[config.mk]
export PLATFORM = asap7
export DESIGN_NAME = mem_access_ctrl
export DESIGN_NICKNAME = d
export VERILOG_FILES = /design/src/rtl/mem_access_ctrl.sv
export SDC_FILE = /design/constraint.sdc
export NUM_CORES = 1
export LEC_CHECK = 0
export BUFFER_PORTS_ARGS = -buffer_cell BUFx2_ASAP7_75t_R
export CORE_MARGIN = 2
export CORE_UTILIZATION = 25
export CORNER = TC
export CTS_CLUSTER_SIZE = 20
export DETAILED_ROUTE_END_ITERATION = 10
export MAX_ROUTING_LAYER = M5
export PLACE_DENSITY_LB_ADDON = 0.15
export SLEW_MARGIN = 10
export SYNTH_ARGS = -nofsm -noshare
export SYNTH_HDL_FRONTEND = slang
export SYNTH_SLANG_ARGS = --single-unit
[constraint.sdc]
# times in ps, capacitances in fF
create_clock -name clock -period 780 [get_ports clock]
set_clock_uncertainty 15 [all_clocks]
set_input_delay 39 -clock clock [delete_from_list [all_inputs] [get_ports clock]]
set_output_delay 39 -clock clock [all_outputs]
set_load 5 [all_outputs]
[src/rtl/mem_access_ctrl.sv]
// Memory access sequencer and two-port round-robin arbiter.
// Grants one single-word read/write from the fetch (F) or load/store (D) port at a time.
// It then drives the MAR load, RAM access and MDR capture strobes in a fixed order,
// and returns a one-cycle acknowledge to the granted port. All outputs are registered.
module mem_access_ctrl #(
    parameter int unsigned ADDR_W  = 9,
    parameter int unsigned DATA_W  = 32,
    parameter int unsigned RAM_LAT = 1
) (
    input  logic              clock,
    input  logic              clear,
    input  logic              f_req,
    input  logic [ADDR_W-1:0] f_addr,
    output logic              f_ack,
    input  logic              d_req,
    input  logic              d_we,
    input  logic [ADDR_W-1:0] d_addr,
    input  logic [DATA_W-1:0] d_wdata,
    output logic              d_ack,
    output logic [DATA_W-1:0] rdata,
    output logic              mar_load,
    output logic [ADDR_W-1:0] mar_addr,
    output logic              mem_read,
    output logic              mem_write,
    output logic [DATA_W-1:0] mem_wdata,
    input  logic [DATA_W-1:0] mem_rdata,
    output logic              mdr_load,
    output logic              busy
);

    typedef enum logic [2:0] {
        StIdle,
        StAddr,
        StAccess,
        StCapture,
        StResp
    } state_e;

    localparam logic [2:0] LatM1 = 3'(RAM_LAT - 1);

    state_e            state_q, state_d;
    logic [2:0]        cnt_q, cnt_d;
    logic              last_d_q, last_d_d;   // 1: last grant went to D
    logic              port_d_q, port_d_d;   // 1: transaction in flight belongs to D
    logic              we_q, we_d;
    logic [ADDR_W-1:0] addr_q, addr_d;
    logic [DATA_W-1:0] wdata_q, wdata_d;
    logic              grant_d;

    logic              f_ack_n, d_ack_n, mar_load_n, mem_read_n, mem_write_n;
    logic              mdr_load_n, busy_n;
    logic [ADDR_W-1:0] mar_addr_n;
    logic [DATA_W-1:0] mem_wdata_n, rdata_n;

    // Next-state, arbitration and request latching.
    always_comb begin
        state_d  = state_q;
        cnt_d    = cnt_q;
        last_d_d = last_d_q;
        port_d_d = port_d_q;
        we_d     = we_q;
        addr_d   = addr_q;
        wdata_d  = wdata_q;
        grant_d  = 1'b0;
        unique case (state_q)
            StIdle: begin
                if (f_req || d_req) begin
                    // D wins when alone, or on a tie when F was granted last.
                    grant_d  = d_req && (!f_req || !last_d_q);
                    port_d_d = grant_d;
                    last_d_d = grant_d;
                    we_d     = grant_d ? d_we : 1'b0;
                    addr_d   = grant_d ? d_addr : f_addr;
                    wdata_d  = grant_d ? d_wdata : '0;
                    state_d  = StAddr;
                end
            end
            StAddr: begin
                cnt_d   = LatM1;
                state_d = StAccess;
            end
            StAccess: begin
                if (cnt_q == 3'd0) begin
                    state_d = we_q ? StResp : StCapture;
                end else begin
                    cnt_d = cnt_q - 3'd1;
                end
            end
            StCapture: state_d = StResp;
            StResp:    state_d = StIdle;
            default:   state_d = StIdle;
        endcase
    end

    // Output decode from the upcoming state so every strobe is a flop output.
    always_comb begin
        mar_load_n  = (state_d == StAddr);
        mar_addr_n  = (state_d == StAddr) ? addr_d : mar_addr;
        mem_read_n  = (state_d == StAccess) && !we_d;
        mem_write_n = (state_d == StAccess) && we_d;
        mem_wdata_n = mem_write_n ? wdata_d : mem_wdata;
        mdr_load_n  = (state_d == StCapture);
        f_ack_n     = (state_d == StResp) && !port_d_d;
        d_ack_n     = (state_d == StResp) && port_d_d;
        busy_n      = (state_d != StIdle);
        rdata_n     = (state_q == StCapture) ? mem_rdata : rdata;
    end

    // State, latched request and registered outputs with synchronous clear.
    always_ff @(posedge clock) begin
        if (clear) begin
            state_q   <= StIdle;
            cnt_q     <= 3'd0;
            last_d_q  <= 1'b1;
            port_d_q  <= 1'b0;
            we_q      <= 1'b0;
            addr_q    <= '0;
            wdata_q   <= '0;
            f_ack     <= 1'b0;
            d_ack     <= 1'b0;
            mar_load  <= 1'b0;
            mar_addr  <= '0;
            mem_read  <= 1'b0;
            mem_write <= 1'b0;
            mem_wdata <= '0;
            mdr_load  <= 1'b0;
            busy      <= 1'b0;
            rdata     <= '0;
        end else begin
            state_q   <= state_d;
            cnt_q     <= cnt_d;
            last_d_q  <= last_d_d;
            port_d_q  <= port_d_d;
            we_q      <= we_d;
            addr_q    <= addr_d;
            wdata_q   <= wdata_d;
            f_ack     <= f_ack_n;
            d_ack     <= d_ack_n;
            mar_load  <= mar_load_n;
            mar_addr  <= mar_addr_n;
            mem_read  <= mem_read_n;
            mem_write <= mem_write_n;
            mem_wdata <= mem_wdata_n;
            mdr_load  <= mdr_load_n;
            busy      <= busy_n;
            rdata     <= rdata_n;
        end
    end

endmodule

==> results.md, run 1 <==
- Crit path cell chain: AND3x2 > OA211x2 > AOI22x1 > BUFx3 > NOR2x2 > AOI211x1
- Final Max Slew Viols: 0
- Clk sink count: 121
- Critical Path RT: 825 ps
- Status: finished clean
- Diode count: 0
- Sequential power share: 33.6%
- CP max stage delay: 89 ps
- Final TNS setup: 0 ps
- Top-Level Pins: 167
- Post-synth ARST share: 0%
- Largest family of logic cells by synthesized area: compound AO/OA/AOI/OAI gates
- Post-synthesis xor/xnor area fraction: 0%
- Fill count: 1452
- Fin crit period: 398.2 ps
- Sequential cell area fraction in the yosys report: 47.10%
- Complex-gate fraction of the synthesized area: 30.71%
- Most frequent cells in the layout: 343 x BUFx2, 124 x INVx1, 121 x DFFHQNx1
- Clock buffer depth: 2
- CP Buf/Inv Count: 1
- Post-CTS setup buffer count: 0
- Number of max-cap violations: 0
- Wirelength per Cell: 1.975 um
- Tot GR Track Use: 6.955%
- Clock Latency Late Sink: 84 ps
- Worst Path Max Fanout: 35
- Cell family with most CP delay: simple AND/OR/NAND/NOR gates
- Starting density of the core: 25.57%
- Root Driver: BUFx4
- Die Ht: 21.31 um
- Port buffer count: 166
- Die Wd: 21.31 um
- Sw Ratio: 34.89%
- YS warnings: 1
- Max_slew headroom: 31.64%
- Iteration-0 DRC Markers: 66
- Layout area overhead: 43.48%
- WS Path Type: reg2reg
- Commonest non-fill, non-tap cell in the layout: BUFx2
- Post-synthesis simple-gate area fraction: 10.45%
- Most used flip-flop cell after synthesis: DFFHQNx1
- Pin count of the biggest net entering global routing: 66
- Clock tree from TritonCTS: done
- RSZ-0062 raised after global routing: false
- Synth Register Bits: 121
- Cts bufs inserted: 17
- FMAX: 2.511 GHz
- Final Hold Fails: 0
- Leak: 99.41 nW
- Worst Path Arrival: 444 ps
- Post-synthesis cell count: 555
- Adder-cell share of the synthesized area: 0%
- Post-Route WL: 2015 um
- H-tree Lvls: 4
- Vias in the first global route: 6146
- Combinational power share: 35.7%
- Detail Route Antenna Nets: 0
- Clock share of power: 30.7%
- Syn Nets: 642
- Post-Syn Area: 74.91 um2
- Hold Crit Class: in2reg
- DP Cell Count: 811
- Share of cells above drive strength 1: 52.24%
- DRC: 0
- Cell Pwr Density: 7729 nW/um2
- Distinct cells, synth: 23
- Slowest stage cell, crit path: NOR2x2
- Clock transition at path regs: 17 ps
- Final setup fails: 0
- Via count: 5979
- Gpl congestion: 0.5714
- DP HPWL: 1390 um
- Core area: 293.0 um2
- Slew @ Worst Pin: 218.8 ps
- Sw power: 0.2898 mW
- DRT Pass-1 Iters: 3
- CP endpoint kind: register
- Cell row count: 63
- First-pass GRT wire length: 3110 um
- Non-filler instance count after layout: 1020
- CP Launch Type: register
- Syn_area_per_cell: 0.1350 um2
- GR Overflow Total: 0
- Peak supply drop: 1956 uV
- Final net count: 969
- Vias per cell: 5.862
- Int Pwr: 0.5408 mW
- Tcrit/Tclk final: 51.05%
- Die ar.: 454.1 um2
-- path summary, 6_finish.rpt --
kind / startpoint / end / slack (ps) / cells past startpoint
worst max-delay path: state_q[1]$_SDFF_PP0_ / mem_wdata[17]$_SDFFE_PP0P_ / 382 / 6
worst min-delay path: d_wdata[10] / mem_wdata[10]$_SDFFE_PP0P_ / 4 / 5
worst max register to register: state_q[1]$_SDFF_PP0_ / mem_wdata[17]$_SDFFE_PP0P_ / 382 / 6
worst min register to register: mar_addr[6]$_SDFFE_PP0P_ / mar_addr[6]$_SDFFE_PP0P_ / 38 / 1
-- timing repair --
action	4_1_cts	5_1_grt
hold buffers	170	8
endpoints found under the hold margin	105	4
resized for setup	0	0
-- Yosys cell counts, types with 2 or more instances --
cell type	n	area, um2
NOR2x1	37	3.237
OA21x2	36	3.674
BUFx6f	4	0.5832
AND3x1	2	0.1750
AND2x2	2	0.1750
AO21x1	10	0.8748
OA211x2	44	5.132
AOI211x1	32	5.599
BUFx2	37	2.697
OR3x1	6	0.5249
OAI21x1	5	0.5832
DFFHQNx1	121	35.28
AOI22x1	33	4.811
AOI21x1	20	2.333
OR2x2	2	0.1750
INVx1	124	5.424
NAND2x1	34	2.974
-- through the flow --
stage | power [mW] | utilization [%] | setup slack (ps) | hold slack [ps] | area (um2)
floorplan | 0.5048 | - | 483.1 | 32.57 | 74.91
global placement | 0.5563 | 29.98 | 413.5 | 37.96 | 87.86
detailed placement | 0.5588 | 29.98 | 407.3 | 38.22 | 87.86
CTS | 0.8391 | 36.48 | 400.5 | -22.97 | 106.9
global route | 0.8603 | 36.68 | 372.5 | 0.6369 | 107.5
finish | 0.8307 | 36.68 | 381.8 | 4.457 | 107.5
-- state kept, by name, summed over array words and instances, names as in the netlist --
register   count
wdata_q       32
last_d_q       1
port_d_q       1
cnt_q          3
mem_wdata     32
mem_write      1
mem_read       1
we_q           1
mdr_load       1
f_ack          1
rdata         32
d_ack          1
mar_addr       9
busy           1
state_q        3
mar_load       1
-- cell families (layout without fill, tap and decap cells) --
family                 count (synthesis)  after routing
DFF                                  121            121
and+or+nand+nor                       88             88
buffers and inverters                166            505
AOI/OAI and AO/OA                    180            180
-- routing by layer --
metal / vias up / wire, um / global-route usage [%]
M3: 283 / 908 / 10.23
M4: 104 / 160 / 2.419
M5: 0 / 132 / 2.482
M2: 3124 / 814 / 11.09
M6: 0 / 0 / -
M1: 2468 / - / -
M7: - / 0 / -
-- tightest hold or removal path, delay by kind of cell --
kind / cells / cell delay [ps]
AO/OA/AOI/OAI: 2 / 29
buffers and inverters: 3 / 49
-- power groups by stage --
stage / combinational, mW / clock [mW] / sequential, mW
floorplan: 0.224 / 0 / 0.281
global placement: 0.271 / 0 / 0.285
detailed placement: 0.273 / 0 / 0.286
CTS: 0.300 / 0.259 / 0.280
global route: 0.314 / 0.265 / 0.282
finish: 0.296 / 0.255 / 0.279
-- area by class of cell --
| type | instances | area, um2 | area share [%] |
|---|---|---|---|
| flip-flops and latches | 121 | 35.28 | 32.83 |
| multi-input cells | 268 | 30.84 | 28.69 |
| repair buffers | 350 | 25.62 | 23.83 |
| clock buffers | 24 | 5.963 | 5.548 |
| inverters | 124 | 5.424 | 5.046 |
| well taps | 126 | 3.674 | 3.418 |
| clock inverters | 7 | 0.6853 | 0.6375 |
Power figures use the tool's default switching activity.
==> run 2: changes to the inputs <==
clock period = 377 ps   (was 780 ps; I/O delays follow)
==> run 2 against run 1 <==
  * Final area rose by 9.6%
  * Core utilization rose by 3.5 points
  * Global-route usage rose by 0.16 points
==> results.md, run 2 (same netlist as run 1, synthesis figures left out) <==
- Starting density of the core: 25.57%
- Final Hold Fails: 0
- Clock share of power: 28.6%
- Peak supply drop: 3733 uV
- Tot GR Track Use: 7.116%
- Die ar.: 454.1 um2
- CP Launch Type: register
- DRT Pass-1 Iters: 3
- Final TNS setup: 0 ps
- Clock buffer depth: 2
- Commonest non-fill, non-tap cell in the layout: BUFx2
- Post-CTS setup buffer count: 0
- Cell row count: 63
- Crit Reg-Reg Startpoint: state_q[2]$_SDFF_PP0_
- Int Pwr: 1.154 mW
- Crit path cell chain: AND3x2 > OA211x2 > BUFx6f > AOI22x1 > BUFx2 > NOR2x1 > BUFx2
- CP max stage delay: 66 ps
- Design Area, Final: 117.8 um2
- Worst Path Arrival: 373 ps
- Reg2reg setup slack: 59 ps
- Cell Pwr Density: 15060 nW/um2
- Slew @ Worst Pin: 190.4 ps
- Clock Latency Late Sink: 84 ps
- Core area: 293.0 um2
- Hold Crit Class: in2reg
- Most frequent cells in the layout: 474 x BUFx2, 124 x INVx1, 121 x DFFHQNx1
- Critical Path RT: 431 ps
- Worst Path Max Fanout: 36
- Hold slack: 1.371 ps
- DP HPWL: 1416 um
- Max_slew headroom: 40.50%
- Clock transition at path regs: 17 ps
- Iteration-0 DRC Markers: 57
- DP Area: 88.44 um2
- Biggest regs: mem_wdata (32), rdata (32), wdata_q (32)
- Fin crit period: 318.2 ps
- H-tree Lvls: 4
- Footprint of the multi-input gates: 30.84 um2
- Combinational power share: 39.1%
- Die Wd: 21.31 um
- WS Path Type: reg2reg
- Setup WS post-layout: 58.75 ps
- Final net count: 1105
- Fill count: 1478
- CP dominant cell by count: BUFx2
- Register area: 35.28 um2
- Reg2Reg Depth: 7
- First-pass GRT wire length: 3176 um
- Clock tree from TritonCTS: done
- Sw power: 0.6205 mW
- Reg2reg end: wdata_q[25]$_SDFF_PP0_
- Top-Level Pins: 167
- Slowest stage cell, crit path: DFFHQNx1
- Diode count: 0
- Leak: 113.3 nW
- Detail Route Antenna Nets: 0
- DRC: 0
- Port buffer count: 166
- Layout area overhead: 57.24%
- CP endpoint kind: register
- Root Driver: BUFx4
- Total power draw: 1.774 mW
- Worst hold stages: 6
- GR Overflow Total: 0
- Final Max Slew Viols: 0
- Number of max-cap violations: 0
- WHS Endpoint: mem_wdata[12]$_SDFFE_PP0P_
- Vias in the first global route: 6131
- Sw Ratio: 34.97%
- FMAX: 3.142 GHz
- Pin count of the biggest net entering global routing: 84
- Cts bufs inserted: 17
- Dpl ws: 75.11 ps
- RSZ-0062 raised after global routing: false
- Sequential power share: 32.3%
- Utilization after layout: 40.20%
- Non-filler instance count after layout: 1157
- DP Cell Count: 815
- Wirelength per Cell: 1.852 um
- Gpl congestion: 0.5752
- Tcrit/Tclk final: 84.42%
- Clk sink count: 121
- Vias per cell: 5.636
- Post-Route WL: 2143 um
- Status: finished clean
- Share of cells above drive strength 1: 58.58%
- Die Ht: 21.31 um
- HP Start: d_wdata[12]
- Via count: 6521
- Final setup fails: 0
-- run 2: critical path: cells and delay by family (launching register included) --
family                 cells  cell delay [ps]
flip-flops                 1               66
AND/OR/NAND/NOR            2               51
AO/OA/AOI/OAI              2               56
buffers and inverters      3               88
-- run 2: cell type report --
type                    count  share of cell area (%)
repair buffers            486                   30.72
flip-flops and latches    121                   29.95
multi-input cells         268                   26.18
clock buffers              24                   4.790
inverters                 124                   4.605
well taps                 126                   3.119
clock inverters             8                  0.6313
-- run 2: how the worst max path moves through the flow --
stage                                startpoint                         end  cells past startpoint
final                     state_q[2]$_SDFF_PP0_      wdata_q[25]$_SDFF_PP0_                      7
after global routing      state_q[2]$_SDFF_PP0_      wdata_q[23]$_SDFF_PP0_                      7
after CTS                 state_q[2]$_SDFF_PP0_  mem_wdata[24]$_SDFFE_PP0P_                      6
after detailed placement  state_q[2]$_SDFF_PP0_  mem_wdata[24]$_SDFFE_PP0P_                      6
after global placement    state_q[2]$_SDFF_PP0_  mem_wdata[29]$_SDFFE_PP0P_                      6
after floorplan           state_q[2]$_SDFF_PP0_  mem_wdata[24]$_SDFFE_PP0P_                      7
-- run 2: power by group through the flow --
stage,Clock [mW],Combinational [mW],Sequential [mW]
finish,0.507,0.693,0.574
CTS,0.515,0.647,0.574
floorplan,0,0.462,0.582
detailed placement,0,0.576,0.587
global placement,0,0.573,0.586
global route,0.529,0.733,0.578
-- run 2: per-layer routing --
| layer | vias to the layer above | global-route usage [%] | wire [um] |
|---|---|---|---|
| M7 | - | - | 0 |
| M6 | 0 | - | 0 |
| M5 | 0 | 2.123 | 98 |
| M4 | 97 | 2.852 | 185 |
| M3 | 272 | 10.49 | 1025 |
| M2 | 3411 | 11.35 | 834 |
| M1 | 2741 | - | - |
-- run 2: repair_timing --
item / in CTS / in global routing
gates resized for setup: 0 / 0
endpoints found under the setup margin: 0 / 0
hold endpoints to repair: 106 / 69
hold buffers: 172 / 137
==> run 3: changes to the inputs <==
ABC_AREA = 1   (was unset)
clock period = 290 ps   (was 377 ps; I/O delays follow)
==> run 3 against run 2 <==
  * Combinational power increased by 33%
  * Non-clock buffer count up 24
  * Largest power group unchanged
  * Sequential power increased by 23%
==> results.md, run 3 <==
- Status: finished clean
- Final net count: 1230
- Sw Ratio: 34.99%
- Worst Path Arrival: 337 ps
- Core area: 330.2 um2
- Commonest non-fill, non-tap cell in the layout: BUFx2
- Share of cells above drive strength 1: 61.85%
- First-pass GRT wire length: 3406 um
- Iteration-0 DRC Markers: 78
- Combinational power share: 42.6%
- Number of max-cap violations: 0
- Post-synthesis cell count: 657
- Pin count of the biggest net entering global routing: 34
- Top-Level Pins: 167
- Sequential cell area fraction in the yosys report: 41.94%
- Wirelength per Cell: 1.779 um
- Cts bufs inserted: 17
- WS Path Type: reg2reg
- YS warnings: 1
- DRT Pass-1 Iters: 4
- Sw power: 0.7573 mW
- Max_slew headroom: 71.50%
- Clock buffer depth: 2
- Area contributors post-synth: DFFHQNx1 42%, OAI21x1 15%, OA21x2 9.0%
- Footprint of the multi-input gates: 37.40 um2
- Fin crit period: 281.2 ps
- Final Hold Fails: 0
- M4 Wirelength: 201 um
- Final Max Slew Viols: 0
- Final TNS setup: 0 ps
- Cell Pwr Density: 17010 nW/um2
- Vias in the first global route: 6586
- Die ar.: 499.3 um2
- Sequential power share: 32.7%
- Post-synth top area share: 41.94%
- FMAX: 3.557 GHz
- Gpl congestion: 0.6010
- Post-synth ARST share: 0%
- Hold Crit Class: in2reg
- Dpl ws: 15.95 ps
- Synth top cells by count: 154 x INVx1, 121 x DFFHQNx1, 111 x OAI21x1, 74 x OA21x2, 49 x AND2x2
- Cell row count: 67
- Via count: 6900
- Leak: 128.5 nW
- Post-Route WL: 2295 um
- Detail Route Antenna Nets: 0
- Peak supply drop: 4321 uV
- Post-synth top area cell: DFFHQNx1
- Vias per cell: 5.349
- CP endpoint kind: register
- Clock share of power: 24.8%
- Syn_area_per_cell: 0.1280 um2
- Clk sink count: 121
- Die Wd: 22.34 um
- Most frequent cells in the layout: 482 x BUFx2, 153 x INVx1, 120 x DFFHQNx1
- Clock Latency Late Sink: 84 ps
- Distinct cells, synth: 26
- Fill count: 1623
- Register area: 35.30 um2
- Root Driver: BUFx4
- Most used flip-flop cell after synthesis: DFFHQNx1
- Starting density of the core: 25.48%
- Slew @ Worst Pin: 91.22 ps
- Tot GR Track Use: 7.031%
- Die Ht: 22.34 um
- Syn Nets: 744
- Synth Register Bits: 121
- Clock tree from TritonCTS: done
- Most common cell in the netlist: INVx1
- RSZ-0062 raised after global routing: false
- Total power draw: 2.164 mW
- CP Launch Type: register
- DRC: 0
- Clock transition at path regs: 15 ps
- Diode count: 0
- Setup WS post-layout: 8.843 ps
- H-tree Lvls: 4
- Tcrit/Tclk final: 96.95%
- Critical Path RT: 346 ps
- GR Overflow Total: 0
- Biggest regs: mem_wdata (32), rdata (32), wdata_q (32)
- Layout area overhead: 51.26%
- Post-Syn Area: 84.13 um2
- DP HPWL: 1551 um
- Int Pwr: 1.407 mW
- Worst Path Max Fanout: 32
- Final setup fails: 0
- Port buffer count: 166
- M3 WL post-DR: 1041 um
- M2 wire length: 916 um
-- run 3: worst max-delay path, stage by stage (launching register included) --
cell and delay [ps]:
DFFHQNx2 76, INVx3 19, NAND2x1 17, NOR2x1 22, BUFx10 31, OA21x2 33, OA21x2 21, BUFx2 17
-- run 3: final timing paths --
check,startpoint,cells after the start,endpoint,slack [ps]
max,state_q[1]$_SDFF_PP0_,7,rdata[29]$_SDFFE_PP0P_,9
min,f_req,7,mem_write$_SDFF_PP0_,0.7
max reg2reg,state_q[1]$_SDFF_PP0_,7,rdata[29]$_SDFFE_PP0P_,9
min reg2reg,cnt_q[2]$_SDFFE_PP0P_,1,cnt_q[2]$_SDFFE_PP0P_,38
-- run 3: area by class of cell --
type / count / area share [%]
Timing Repair Buffer: 510 / 30.41
Clock inverter: 5 / 0.2864
Sequential cell: 121 / 27.74
Clock buffer: 27 / 3.632
Inverter: 157 / 5.477
Multi-Input combinational cell: 336 / 29.39
Tap cell: 134 / 3.071
-- run 3: cells by family after synthesis --
group,Yosys count,share of synthesized area [%]
AOI/OAI and AO/OA,214,28.01
buffers and inverters,200,13.60
DFF,121,41.94
and+or+nand+nor,122,16.45
-- run 3: layer usage --
metal	share of wire, %	up-vias	GRT usage, %
M7	0	-	-
M1	-	2976	-
M4	8.8	107	2.914
M2	40	3528	11.13
M5	5.9	0	2.319
M6	0	0	-
M3	45	289	10.20
-- run 3: timing repair --
item / 4_1_cts / 5_1_grt
hold buffers: 198 / 114
hold endpoints to repair: 119 / 71
setup buffers: 0 / 1
gates resized for setup: 0 / 3
setup endpoints to repair: 0 / 20
-- run 3: metrics by stage --
step	hold WS (ps)	area [um2]	utilization (%)	cells
floorplan	7.105	84.13	-	657
global placement	26.45	99.35	30.09	945
detailed placement	26.42	99.35	30.09	945
CTS	-48.47	118.8	35.97	1175
global route	-0.1821	127.3	38.54	1290
finish	0.7249	127.3	38.54	1290
-- run 3: power by group through the flow --
stage | combinational, mW | clock, mW | sequential (mW)
floorplan | 0.650 | 0 | 0.720
global placement | 0.818 | 0 | 0.723
detailed placement | 0.816 | 0 | 0.722
CTS | 0.896 | 0.548 | 0.706
global route | 0.969 | 0.568 | 0.711
finish | 0.921 | 0.536 | 0.707
